## config.mk

```make
export PLATFORM = ihp-sg13g2
export DESIGN_NAME = writeback_buffer
export DESIGN_NICKNAME = d
export VERILOG_FILES = /design/src/rtl/cpu_types_pkg.sv /design/src/rtl/writeback_buffer.sv
export SDC_FILE = /design/constraint.sdc
export NUM_CORES = 1
export LEC_CHECK = 0
export BUFFER_PORTS_ARGS = -buffer_cell sg13g2_buf_2
export CORE_MARGIN = 20
export CORE_UTILIZATION = 35
export DETAILED_ROUTE_END_ITERATION = 7
export PLACE_DENSITY_LB_ADDON = 0.25
export SYNTH_ARGS = -nofsm -noshare
export SYNTH_HDL_FRONTEND = slang
export SYNTH_SLANG_ARGS = --single-unit
```

## constraint.sdc

```tcl
create_clock -name CLK -period 1.9 [get_ports CLK]
set_clock_uncertainty 0.2 [all_clocks]
set_input_delay 0.38 -clock CLK [delete_from_list [all_inputs] [get_ports CLK]]
set_output_delay 0.38 -clock CLK [all_outputs]
set_load 0.005 [all_outputs]
```

## src/rtl/cpu_types_pkg.sv

```systemverilog
// ---------------------------------------------------------------------------
// cpu_types_pkg
// Shared CPU datapath types.
//   word_t      : 32-bit architectural data word
//   regbits_t   : 5-bit register index (r0 is hard-wired zero)
//   wb_entry_t  : one pending register write held by writeback_buffer
// ---------------------------------------------------------------------------
package cpu_types_pkg;

    typedef logic [31:0] word_t;
    typedef logic [4:0]  regbits_t;

    typedef struct packed {
        regbits_t wsel;
        word_t    wdat;
    } wb_entry_t;

endpackage

```

## src/rtl/writeback_buffer.sv

```systemverilog
// ---------------------------------------------------------------------------
// writeback_buffer
// In-order queue of pending register writes sitting in front of the register
// file write port. Results are absorbed while another writer owns the port
// (port_busy) and drained oldest-first, one per free cycle. Two combinational
// lookups expose still-queued values to decode.
//
// Ports
//   CLK, nRST              : clock, asynchronous active-low reset
//   enq_valid/wsel/wdat    : producer write request
//   enq_ready              : request accepted at the next rising edge
//   port_busy              : write port taken by another writer this cycle
//   WEN/wsel/wdat          : register file write port
//   rsel1/rsel2            : decode read selects
//   fwd1_hit/fwd1_dat      : youngest queued value for rsel1
//   fwd2_hit/fwd2_dat      : youngest queued value for rsel2
//   count                  : current occupancy
// ---------------------------------------------------------------------------
module writeback_buffer
    import cpu_types_pkg::*;
#(
    parameter int DEPTH = 4
) (
    input  logic                         CLK,
    input  logic                         nRST,
    input  logic                         enq_valid,
    input  logic [4:0]                   enq_wsel,
    input  logic [31:0]                  enq_wdat,
    output logic                         enq_ready,
    input  logic                         port_busy,
    output logic                         WEN,
    output logic [4:0]                   wsel,
    output logic [31:0]                  wdat,
    input  logic [4:0]                   rsel1,
    input  logic [4:0]                   rsel2,
    output logic                         fwd1_hit,
    output logic [31:0]                  fwd1_dat,
    output logic                         fwd2_hit,
    output logic [31:0]                  fwd2_dat,
    output logic [$clog2(DEPTH+1)-1:0]   count
);

    localparam int PTRW = $clog2(DEPTH);
    localparam int CW   = $clog2(DEPTH + 1);
    localparam logic [CW-1:0] FULL_COUNT = CW'(DEPTH);

    wb_entry_t        r_entries [DEPTH];
    logic [DEPTH-1:0] r_valid;
    logic [PTRW-1:0]  r_head;
    logic [PTRW-1:0]  r_tail;
    logic [CW-1:0]    r_count;

    logic             w_pop;
    logic             w_ready;
    logic             w_push;
    logic [32:0]      w_fwd1;
    logic [32:0]      w_fwd2;

    // Full/empty come from the occupancy counter; pointers alone are
    // ambiguous when head == tail. A full buffer still accepts when the
    // head leaves in the same cycle. Writes to r0 complete the handshake
    // but are dropped since r0 never changes.
    assign w_pop   = (r_count != '0) && !port_busy;
    assign w_ready = (r_count != FULL_COUNT) || w_pop;
    assign w_push  = enq_valid && w_ready && (enq_wsel != '0);

    // Walk oldest to youngest so the last match found is the youngest.
    function automatic logic [32:0] findYoungest(input regbits_t sel);
        logic [32:0]     res;
        logic [PTRW-1:0] idx;
        res = '0;
        if (sel != '0) begin
            for (int k = 0; k < DEPTH; k++) begin
                idx = r_head + PTRW'(k);
                if (r_valid[idx] && (r_entries[idx].wsel == sel)) begin
                    res = {1'b1, r_entries[idx].wdat};
                end
            end
        end
        return res;
    endfunction

    // Pointer, valid-bit and occupancy state. When full with a simultaneous
    // pop and push, head and tail name the same slot; the push is written
    // last so the slot ends up valid with the new entry.
    always_ff @(posedge CLK or negedge nRST) begin
        if (!nRST) begin
            r_head  <= '0;
            r_tail  <= '0;
            r_count <= '0;
            r_valid <= '0;
        end else begin
            if (w_pop) begin
                r_valid[r_head] <= 1'b0;
                r_head          <= r_head + 1'b1;
            end
            if (w_push) begin
                r_valid[r_tail] <= 1'b1;
                r_tail          <= r_tail + 1'b1;
            end
            case ({w_push, w_pop})
                2'b10:   r_count <= r_count + 1'b1;
                2'b01:   r_count <= r_count - 1'b1;
                default: r_count <= r_count;
            endcase
        end
    end

    // Entry payload needs no reset; the valid bits gate every use of it.
    always_ff @(posedge CLK) begin
        if (w_push) begin
            r_entries[r_tail] <= '{wsel: enq_wsel, wdat: enq_wdat};
        end
    end

    always_comb begin
        w_fwd1   = findYoungest(rsel1);
        w_fwd2   = findYoungest(rsel2);
        WEN      = w_pop;
        wsel     = '0;
        wdat     = '0;
        if (w_pop) begin
            wsel = r_entries[r_head].wsel;
            wdat = r_entries[r_head].wdat;
        end
    end

    assign enq_ready = w_ready;
    assign fwd1_hit  = w_fwd1[32];
    assign fwd1_dat  = w_fwd1[31:0];
    assign fwd2_hit  = w_fwd2[32];
    assign fwd2_dat  = w_fwd2[31:0];
    assign count     = r_count;

endmodule

```

==> reports/metrics.csv, run 1 <==
stage,metric,value,unit
synthesis,netlist_top_cells_area,"dfrbpq_1 28%, mux2_1 23%, mux4_1 7.6%, a221oi_1 5.1%, nand3_1 3.5%",
synthesis,postSynthCellCount,1653,
clock_network,cts_root_buf,buf_16,
clock_network,cts.clk_slew.worst_paths,0.02,ns
global_route,grt_overflow,0,
pwr,p_per_area,934,nW/um^2
setup_path,max_stage_delay,0.23,ns
placed_design,gp_congestion,0.508,
sta,drv_fanout,1,
synthesis,post_synth_num_cell_types,34,
setup_path,path_cells,buf_8 -> buf_8 -> mux4_1 -> xnor2_1 -> nand4_1 -> buf_2 -> a21oi_2 -> buf_8 -> buf_1 -> a221oi_1 -> o21ai_1 -> buf_2 -> buf_2,
die,die_height,323,um
die,die_area,104000,sq um
synthesis,synth_top_area_frac,0.278,
run_status,violations,"fanout limit, setup timing",
sta,setup_ws,-0.744,ns
synthesis,synth_warnings,1,
global_route,grt_pass1_wl,117,mm
setup_path,required,1.32,ns
synthesis,ys_ff_latch,159,
setup_path,timing.rr.end,r_entries[3][20]$_DFFE_PP_,
die,die_w,323,um
clock_network,cts_sinks,159,
detailed_routing,via_count,15600,
clock_network,cts_buffers,49,
run_status,outcome,finished with violations,
die,placementRows,74,
global_route,grt_pass1_vias,15700,
sta,worst_pin_slew,0.298,ns
global_route,grt_max_degree,17,
setup_path,path_class,flop to output port,
synthesis,postSynthAreaPerCell,16.9,sq um
setup_path,worstReg2RegStart,count[2]$_DFFE_PN0P_,
global_route,use_metal4,0.00669,
setup_path,endpoint_kind,output port,
die,ios,159,
sta,fin_setup_tns,-52.19,ns
global_route,antenna_found_initial,0,
setup_path,critPathMaxFanout,8,
synthesis,ys_seq_area_frac,0.278,
finish,diodes,0,
setup_path,r2r_slack,0.32,ns
global_route,gr-usage-metal3,0.156,
worst_hold_path,hold_path_class,primary input to async pin,
setup_path,slowest_stage,dfrbpq_2,
sta,fmax,378,MHz
synthesis,yosysTopAreaCell,dfrbpq_1,
pwr,total_power,37700,uW
detailed_routing,ant_nets,0,
detailed_routing,avgRoutedWirePerCell,32.9,um
placed_design,numPortBuffers,158,
global_route,use_metal2,0.240,
detailed_routing,routedLengthmetal2,41.2,mm
die,start_util,0.354,
sta,slew_viol_final,0,
sta,final_hold_viol_count,0,
detailed_routing,dr_wl_metal3,34.9,mm
finish,fin_util,0.510,
clock_network,htree_levels,5,
placed_design,dp_cells,2305,
setup_path,cp-start-kind,flop,
setup_path,ff2ff_path_depth,8,
detailed_routing,metal4WireLength,4.74,mm
finish,drive_gt1_frac,0.262,
finish,fin_nets,2512,
sta,rsz0062_at_grt,yes,
finish,syn_to_final_growth,44.0,%
clock_network,cts_hold_buf,0,
detailed_routing,drt_iter0_drc,919,
pwr,ir_worst_vdd,12.3,mV
sta,slew-limit-headroom,0.881,
run,maxCapViolCount,0,
pwr,leakagePower,2.80,uW
global_route,grt.total_usage,0.0983,
detailed_routing,wl,80.9,mm
clock_network,clk_latency,0.30,ns
clock_network,clock_path_buffers,3,
clock_network,cts_tree,built,
detailed_routing,drc,0,
sta,setup_viol,98,
synthesis,synthFlopType,dfrbpq_1,
sta,finalCritPeriodShare,1.39,
detailed_routing,firstDrtPassIters,5,
sta,min_period,2.64,ns
die,coreArea,79100,sq um
die,tapcell.inserted,0,
placed_design,dpl.hpwl,63.3,mm
detailed_routing,via_per_inst,6.34,
setup_path,crit_arrival,2.06,ns
global_route,top_usage_layer,Metal2,
synthesis,syn_area,28000,sq um
finish,stdcell_count,2461,
-- how the worst max path moves through the flow --
stage | from | end | slack, ns | cells after the start
floorplan | rsel2[1] | fwd2_dat[23] | -0.03 | 9
detailed placement | r_head[0]$_DFFE_PN0P_ | fwd2_dat[14] | -0.60 | 10
global placement | r_head[0]$_DFFE_PN0P_ | fwd2_dat[14] | -0.58 | 10
finish | r_head[0]$_DFFE_PN0P_ | fwd2_dat[1] | -0.74 | 13
global route | r_head[0]$_DFFE_PN0P_ | fwd2_dat[27] | -0.93 | 13
CTS | r_head[1]$_DFFE_PN0P_ | fwd2_dat[13] | -0.78 | 11
-- through the flow --
stage	cell area (sq um)	setup WS (ns)	hold WS, ns
floorplan	29200	-0.0304	0.0713
global placement	34500	-0.583	0.0845
detailed placement	34500	-0.602	0.0877
CTS	38500	-0.780	0.0297
global route	40400	-0.930	0.0297
finish	40400	-0.744	0.0814
-- flip-flops by register name, summed over array words and instances, names as in the netlist --
register,cells
count,3
r_head,2
r_valid,4
r_entries,148
r_tail,2
-- cell usage after synthesis, types with 13 or more instances --
| cell | instances |
|---|---|
| or2_1 | 35 |
| o21ai_1 | 103 |
| and2_1 | 40 |
| buf_4 | 41 |
| mux4_1 | 56 |
| nor3_2 | 19 |
| buf_8 | 29 |
| xnor2_1 | 39 |
| nand2b_1 | 72 |
| a221oi_1 | 98 |
| mux2_1 | 359 |
| nor4_1 | 69 |
| a21oi_1 | 40 |
| or3_1 | 32 |
| inv_1 | 13 |
| dfrbpq_1 | 159 |
| buf_2 | 88 |
| nor3_1 | 21 |
| nand2_1 | 107 |
| nand3_1 | 109 |
| buf_1 | 79 |
-- logic make-up (layout without fill, tap and decap cells) --
kind of cell / count (synthesis) / in the layout / synth area share
and+or+nand+nor: 524 / 524 / 0.177
other: 1 / 148 / 0.000259
xor gates and xnor gates: 48 / 48 / 0.0249
muxes: 417 / 417 / 0.310
AOI/OAI and AO/OA: 245 / 245 / 0.0990
buffers and inverters: 259 / 920 / 0.110
DFF: 159 / 159 / 0.278
-- area by class of cell --
class | instances | area (sq um)
Fill cell | 4450 | 38700
Multi-Input combinational cell | 1234 | 17600
Inverter | 14 | 81.6
Tie cell | 148 | 1070
Timing Repair Buffer | 855 | 11500
Clock inverter | 1 | 5.44
Sequential cell | 159 | 7800
Clock buffer | 50 | 2230
-- cells in the final DEF, fill, tap and decap left out, types with 5 or more instances in the layout --
cell type,instances
buf_1,362
mux2_1,343
buf_2,242
dfrbpq_1,155
tiehi,148
buf_8,135
nand3_1,109
buf_16,108
o21ai_1,103
nand2_1,103
a221oi_1,98
nand2b_1,72
buf_4,58
mux4_1,56
and2_1,39
xnor2_1,39
a21oi_1,36
nor4_2,36
or2_1,35
nor4_1,33
or3_1,32
nor3_2,26
mux2_2,18
inv_1,14
nor3_1,14
xor2_1,9
a21oi_2,6
nand4_1,5
-- report_power, final --
part / internal [uW] / switching, uW / total [uW]
clock network: 3740 / 1400 / 5140
logic: 13800 / 10700 / 24500
registers: 6890 / 1170 / 8060
-- critical path, delay by kind of cell (launching register included) --
family / cells / cell delay (ns)
mux: 1 / 0.22
buf+inv: 7 / 0.73
compound gates: 3 / 0.28
simple gates: 1 / 0.16
xor+xnor: 1 / 0.13
flops: 1 / 0.23
-- per-layer routing --
metal   up-vias  share of wire
Metal5        -        0.00068
Metal4       10          0.059
Metal3      627           0.43
Metal2     7206           0.51
Metal1     7756              -
-- timing repair --
| item | CTS | global route |
|---|---|---|
| setup buffers | 57 | 77 |
| gates resized for setup | 189 | 148 |
| pin swaps | 65 | 101 |
| setup endpoints to repair | 99 | 103 |
(Power assumes the default switching activity.)
==> run 2: changes to the inputs <==
--- a/config.mk
+++ b/config.mk
@@ -8,7 +8,9 @@
 export BUFFER_PORTS_ARGS = -buffer_cell sg13g2_buf_2
 export CORE_MARGIN = 20
 export CORE_UTILIZATION = 35
+export CTS_BUF_LIST = sg13g2_buf_4 sg13g2_buf_8
 export DETAILED_ROUTE_END_ITERATION = 7
+export MAX_ROUTING_LAYER = Metal4
 export PLACE_DENSITY_LB_ADDON = 0.25
 export SYNTH_ARGS = -nofsm -noshare
 export SYNTH_HDL_FRONTEND = slang
==> run 2 against run 1 <==
Effect of this change: the run still ends with fanout limit, setup timing unresolved; clock power down 43%; global-route usage increased by 3.6 points; maximum frequency is 2.1% lower; flip-flop and latch count stayed put; critical path depth shrank 1; design area fell by 1.8%; sequential share of layout area up 0.37 points; power is 4.7% lower; non-clock buffer count up 5; register-to-register slack improved by 0.04 ns; worst hold slack worse by 0.021 ns.
==> reports/metrics.csv, run 2 (synthesis results as in run 1) <==
stage,metric,value,unit,change
global_route,gr-usage-metal3,0.154,,-0.00111
finish,largest_reg_flops,148,,unchanged
finish,finalInstanceArea,39600,sq um,-1.8%
setup_path,path_class,flop to output port,,
clock_network,cts_sinks,159,,unchanged
global_route,use_metal2,0.237,,-0.00320
die,placementRows,74,,unchanged
setup_path,crit_family,buffers and inverters,,
sta,rsz0062_at_grt,yes,,
sta,fmax,370,MHz,-2.1%
finish,layout_commonest_cell,buf_1,,
finish,regMostFlops,r_entries,,
setup_path,cp-start-kind,flop,,
detailed_routing,metal4WireLength,4.97,mm,+4.9%
setup_path,timing.rr.end,r_entries[3][20]$_DFFE_PP_,,
run,maxCapViolCount,0,,unchanged
pwr,ir_worst_vdd,16.1,mV,+31%
die,tapcell.inserted,0,,unchanged
clock_network,cts.clk_slew.worst_paths,0.03,ns,about the same
sta,slew_viol_final,0,,unchanged
setup_path,r2r_slack,0.36,ns,+0.04 ns
sta,setup_viol,98,,unchanged
setup_path,critPathMaxFanout,8,,unchanged
detailed_routing,wl,81.0,mm,+0.13%
finish,multi_input_area,17600,sq um,about the same
pwr,p_per_area,907,nW/um^2,-2.9%
placed_design,gp_congestion,0.628,,+24%
setup_path,path_cells,buf_8 -> buf_8 -> mux4_1 -> xnor2_1 -> nand4_1 -> buf_2 -> a21oi_2 -> buf_8 -> buf_8 -> a221oi_1 -> o21ai_1 -> buf_2,,
global_route,top_usage_layer,Metal2,,
finish,seqCellArea,7800,sq um,about the same
die,ios,159,,unchanged
finish,fin_util,0.501,,-0.00943
sta,slew-limit-headroom,0.887,,+0.00565
clock_network,clk_latency,0.33,ns,+0.03 ns
global_route,grt_pass1_wl,117,mm,-0.52%
detailed_routing,avgRoutedWirePerCell,32.8,um,about the same
sta,fin_setup_tns,-56.95,ns,-4.75 ns
clock_network,htree_levels,5,,unchanged
clock_network,cts_buffers,49,,unchanged
global_route,grt_max_degree,17,,unchanged
sta,min_period,2.70,ns,+0.0569 ns
finish,drive_gt1_frac,0.268,,+0.00596
die,die_area,104000,sq um,unchanged
global_route,use_metal4,0.00681,,+0.000123
run_status,outcome,finished with violations,,
sta,finalCritPeriodShare,1.42,,+0.0299
pwr,leakagePower,2.83,uW,+0.92%
die,die_height,323,um,unchanged
global_route,grt.total_usage,0.134,,+0.0361
clock_network,cts_tree,built,,
setup_path,crit_buf_inv,6,,-1
setup_path,ff2ff_path_depth,8,,unchanged
sta,drv_fanout,1,,unchanged
sta,worst_pin_slew,0.284,ns,-0.0142 ns
detailed_routing,via_per_inst,6.42,,+1.2%
setup_path,crit_arrival,2.12,ns,+0.06 ns
finish,diodes,0,,unchanged
worst_hold_path,hold_path_class,primary input to async pin,,
finish,fin_nets,2517,,+0.20%
run_status,violations,"fanout limit, setup timing",,
clock_network,clock_path_buffers,3,,unchanged
detailed_routing,dr_wl_metal3,35.0,mm,+0.31%
detailed_routing,drc,0,,unchanged
global_route,grt_overflow,0,,unchanged
detailed_routing,drt_iter0_drc,957,,+4.1%
setup_path,crit_top_cell,buf_8,,
sta,setup_ws,-0.801,ns,-0.0569 ns
setup_path,endpoint_kind,output port,,
setup_path,slowest_stage,dfrbpq_2,,
die,start_util,0.354,,unchanged
finish,final_cell_mix,"353 x buf_1, 342 x mux2_1, 239 x buf_2, 201 x buf_8, 154 x dfrbpq_1",,
finish,syn_to_final_growth,41.4,%,
detailed_routing,ant_nets,0,,unchanged
setup_path,worstReg2RegStart,count[2]$_DFFE_PN0P_,,
clock_network,cts_hold_buf,0,,unchanged
clock_network,cts_root_buf,buf_8,,
global_route,grt_pass1_vias,15700,,+0.41%
detailed_routing,routedLengthmetal2,41.0,mm,-0.43%
setup_path,required,1.32,ns,about the same
placed_design,dpl.hpwl,63.3,mm,unchanged
sta,final_hold_viol_count,0,,unchanged
die,die_w,323,um,unchanged
placed_design,placed_area,34500,sq um,unchanged
die,coreArea,79100,sq um,unchanged
global_route,antenna_found_initial,0,,unchanged
detailed_routing,firstDrtPassIters,5,,unchanged
finish,filler_cell_count,4505,,+1.2%
setup_path,max_stage_delay,0.24,ns,about the same
placed_design,numPortBuffers,158,,unchanged
detailed_routing,via_count,15800,,+1.4%
run 2: worst max-delay path by stage:
| stage | start | to | cells after the start |
|---|---|---|---|
| 5_1_grt | r_head[0]$_DFFE_PN0P_ | fwd2_dat[27] | 13 |
| 2_1_floorplan | rsel2[1] | fwd2_dat[23] | 9 |
| 6_report | r_head[0]$_DFFE_PN0P_ | fwd2_dat[14] | 12 |
| 3_3_place_gp | r_head[0]$_DFFE_PN0P_ | fwd2_dat[14] | 10 |
| 4_1_cts | r_head[1]$_DFFE_PN0P_ | fwd2_dat[13] | 11 |
| 3_5_place_dp | r_head[0]$_DFFE_PN0P_ | fwd2_dat[14] | 10 |
run 2: worst register-to-register path, delay by kind of cell, from the launching register on:
| kind | cells | stage delay (ns) |
|---|---|---|
| AND/OR/NAND/NOR | 4 | 0.55 |
| flip-flops | 1 | 0.21 |
| multiplexers | 1 | 0.14 |
| buffers and inverters | 3 | 0.31 |
run 2: timing repair:
action	4_1_cts	5_1_grt
endpoints found under the setup margin	100	103
pin swaps	64	102
endpoints found under the hold margin	0	0
setup buffers	56	83
gates resized for setup	178	186
run 2: power breakdown:
part	internal [uW]	total, uW	switching [uW]
Clock	1890	2950	1060
Combinational	14100	24900	10800
Sequential	6880	8060	1170
run 2: routing by layer:
metal,up-vias,part of all wire
Metal1,7761,-
Metal4,0,0.061
Metal2,7349,0.51
Metal5,-,0
Metal3,711,0.43
run 2: area by class of cell:
class | instances | share of cell area
flip-flops and latches | 159 | 0.197
tie cells | 148 | 0.0271
inverters | 14 | 0.00206
multi-input cells | 1234 | 0.445
clock buffers | 49 | 0.0292
clock inverters | 2 | 0.000275
repair buffers | 860 | 0.299
run 2: metrics by stage:
step                      power [uW]  hold WS (ns)  instances  setup slack [ns]
after floorplan                20700        0.0713       1800           -0.0304
after global placement         28200        0.0845       2305            -0.583
after detailed placement       28600        0.0877       2305            -0.602
after CTS                      33200        0.0137       2406            -0.800
after global routing           37800        0.0149       2466            -0.954
final                          35900        0.0609       2466            -0.801
==> run 3: changes to the inputs <==
--- a/config.mk
+++ b/config.mk
@@ -7,9 +7,10 @@
 export LEC_CHECK = 0
 export BUFFER_PORTS_ARGS = -buffer_cell sg13g2_buf_2
 export CORE_MARGIN = 20
-export CORE_UTILIZATION = 35
+export CORE_UTILIZATION = 50
 export CTS_BUF_LIST = sg13g2_buf_4 sg13g2_buf_8
 export DETAILED_ROUTE_END_ITERATION = 7
+export GPL_TIMING_DRIVEN = 0
 export MAX_ROUTING_LAYER = Metal4
 export PLACE_DENSITY_LB_ADDON = 0.25
 export SYNTH_ARGS = -nofsm -noshare
==> run 3 against run 2 <==
Effect of this change: the flow still finishes with violations (fanout limit, setup timing); design area fell by 2.5%; via count rose by 11%; die area fell by 27%; non-clock buffer count fell by 205; clock-buffer cell count did not move; flip-flop and latch count did not move; maximum frequency fell by 14%; final cell count fell by 8.3%.
==> reports/metrics.csv, run 3 (synthesis results as in run 1) <==
stage,metric,value,unit,change
clock_network,cts.clk_slew.worst_paths,0.03,ns,about the same
finish,syn_to_final_growth,37.8,%,
pwr,total_power,36600,uW,+2.0%
detailed_routing,avgRoutedWirePerCell,43.4,um,+32%
finish,largest_reg_flops,148,,unchanged
die,die_w,277,um,-14%
pwr,leakagePower,1.44,uW,-49%
clock_network,cts_sinks,159,,unchanged
detailed_routing,via_per_inst,7.74,,+21%
sta,holdWs,0.0748,ns,+0.0140 ns
sta,min_period,3.14,ns,+0.438 ns
sta,fmax,319,MHz,-14%
clock_network,clock_path_buffers,3,,unchanged
clock_network,htree_levels,5,,unchanged
finish,diodes,0,,unchanged
detailed_routing,wl,98.1,mm,+21%
placed_design,placed_area,31700,sq um,-8.2%
setup_path,crit_arrival,2.56,ns,+0.44 ns
global_route,grt_pass1_vias,16500,,+4.6%
placed_design,dpl.hpwl,67.0,mm,+5.8%
die,placementRows,61,,-18%
global_route,grt.total_usage,0.211,,+0.0766
sta,finalCritPeriodShare,1.65,,+0.230
sta,drv_fanout,1,,unchanged
run_status,violations,"fanout limit, setup timing",,
global_route,antenna_found_initial,0,,unchanged
detailed_routing,firstDrtPassIters,8,,+3
sta,rsz0062_at_grt,yes,,
die,die_height,277,um,-14%
sta,fin_setup_tns,-75.98,ns,-19.04 ns
die,ios,159,,unchanged
global_route,grt_overflow,0,,unchanged
clock_network,clk_latency,0.32,ns,about the same
setup_path,path_class,flop to output port,,
finish,regMostFlops,r_entries,,
finish,fin_util,0.709,,+0.208
detailed_routing,drc,0,,unchanged
finish,filler_cell_count,2167,,-52%
finish,final_cell_mix,"345 x mux2_1, 233 x buf_2, 188 x buf_8, 156 x dfrbpq_1, 149 x buf_1",,
global_route,grt_pass1_wl,132,mm,+13%
sta,setup_ws,-1.24,ns,-0.438 ns
run,maxCapViolCount,0,,unchanged
pwr,p_per_area,949,nW/um^2,+4.7%
setup_path,worstReg2RegStart,r_head[0]$_DFFE_PN0P_,,
setup_path,endpoint_kind,output port,,
die,coreArea,54500,sq um,-31%
worst_hold_path,hold_depth,2,,
detailed_routing,drt_iter0_drc,2145,,+120%
clock_network,cts_hold_buf,0,,unchanged
detailed_routing,ant_nets,0,,unchanged
finish,layout_commonest_cell,mux2_1,,
pwr,ir_worst_vdd,24.1,mV,+49%
worst_hold_path,hold_path_class,primary input to flop,,
sta,worst_pin_slew,0.377,ns,+0.0927 ns
sta,setup_viol,100,,+2.0%
setup_path,timing.rr.end,r_valid[2]$_DFF_PN0_,,
die,start_util,0.515,,+0.160
worst_hold_path,whs_endpoint,r_entries[2][19]$_DFFE_PP_,,
sta,slew_viol_final,0,,unchanged
clock_network,cts_root_buf,buf_8,,
placed_design,numPortBuffers,142,,-10%
die,tapcell.inserted,0,,unchanged
sta,final_hold_viol_count,0,,unchanged
setup_path,ff2ff_path_depth,16,,+8
setup_path,r2r_slack,0.06,ns,-0.30 ns
finish,finalInstanceArea,38600,sq um,-2.5%
run_status,outcome,finished with violations,,
finish,drive_gt1_frac,0.305,,+0.0363
worst_hold_path,hp-start,enq_wdat[19],,
global_route,grt_max_degree,17,,unchanged
detailed_routing,via_count,17500,,+11%
die,die_area,76600,sq um,-27%
finish,fin_nets,2312,,-8.1%
setup_path,cp-start-kind,flop,,
placed_design,gp_congestion,0.726,,+16%
setup_path,critPathMaxFanout,8,,unchanged
sta,slew-limit-headroom,0.850,,-0.0370
clock_network,cts_buffers,49,,unchanged
clock_network,cts_tree,built,,
setup_path,required,1.32,ns,about the same
-- run 3: cell type report --
cell class | instances | area (sq um) | share of cell area
sequential | 159 | 7790 | 0.202
clock inverter | 2 | 10.9 | 0.000282
buffer | 238 | 4040 | 0.105
clock buffer | 49 | 1160 | 0.0299
timing repair buffer | 417 | 6690 | 0.173
multi-input combinational | 1234 | 17700 | 0.459
inverter | 14 | 105 | 0.00273
tie | 148 | 1070 | 0.0278
-- run 3: repair_timing --
action | 4_1_cts | 5_1_grt
hold endpoints to repair | 0 | 0
setup buffers | 56 | 51
setup endpoints to repair | 207 | 209
cloned | 0 | 0
gates resized for setup | 563 | 94
pin swaps | 133 | 99
-- run 3: per-stage QoR --
stage	std cells	setup WS, ns
finish	2261	-1.24
global route	2261	-1.29
CTS	2216	-0.931
detailed placement	2111	-2.61
global placement	1942	-0.506
floorplan	1800	-0.0304
-- run 3: worst max-delay path by stage --
stage,startpoint,endpoint,slack (ns),cells past startpoint
finish,r_head[1]$_DFFE_PN0P_,fwd1_dat[25],-1.24,14
detailed placement,r_head[0]$_DFFE_PN0P_,fwd2_dat[22],-2.61,20
global route,r_head[1]$_DFFE_PN0P_,fwd1_dat[25],-1.29,14
global placement,rsel2[4],fwd2_dat[22],-0.51,10
CTS,r_head[0]$_DFFE_PN0P_,fwd1_dat[12],-0.93,15
floorplan,rsel2[1],fwd2_dat[23],-0.03,9
-- run 3: critical path: stages (launching register included) --
cell and delay [ns]:
dfrbpq_2 0.19, buf_16 0.08, buf_16 0.07, buf_16 0.07, buf_8 0.08, mux4_1 0.14
xor2_1 0.13, buf_4 0.16, buf_1 0.16, buf_1 0.26, nor4_1 0.11, o21ai_1 0.07
nand3_1 0.16, o21ai_1 0.36, buf_2 0.17
-- run 3: routing by layer --
| metal | part of all wire | routed length, um | track usage | vias to the layer above |
|---|---|---|---|---|
| Metal5 | 0 | 0 | - | - |
| Metal4 | 0.17 | 16600 | 0.0419 | 0 |
| Metal3 | 0.42 | 40800 | 0.232 | 2020 |
| Metal2 | 0.42 | 40800 | 0.354 | 8128 |
| Metal1 | - | - | - | 7351 |
-- run 3: power breakdown --
group          total [uW]  switching (uW)  internal [uW]
Sequential           7940            1060           6880
Clock                3050            1150           1890
Combinational       25700           12300          13400
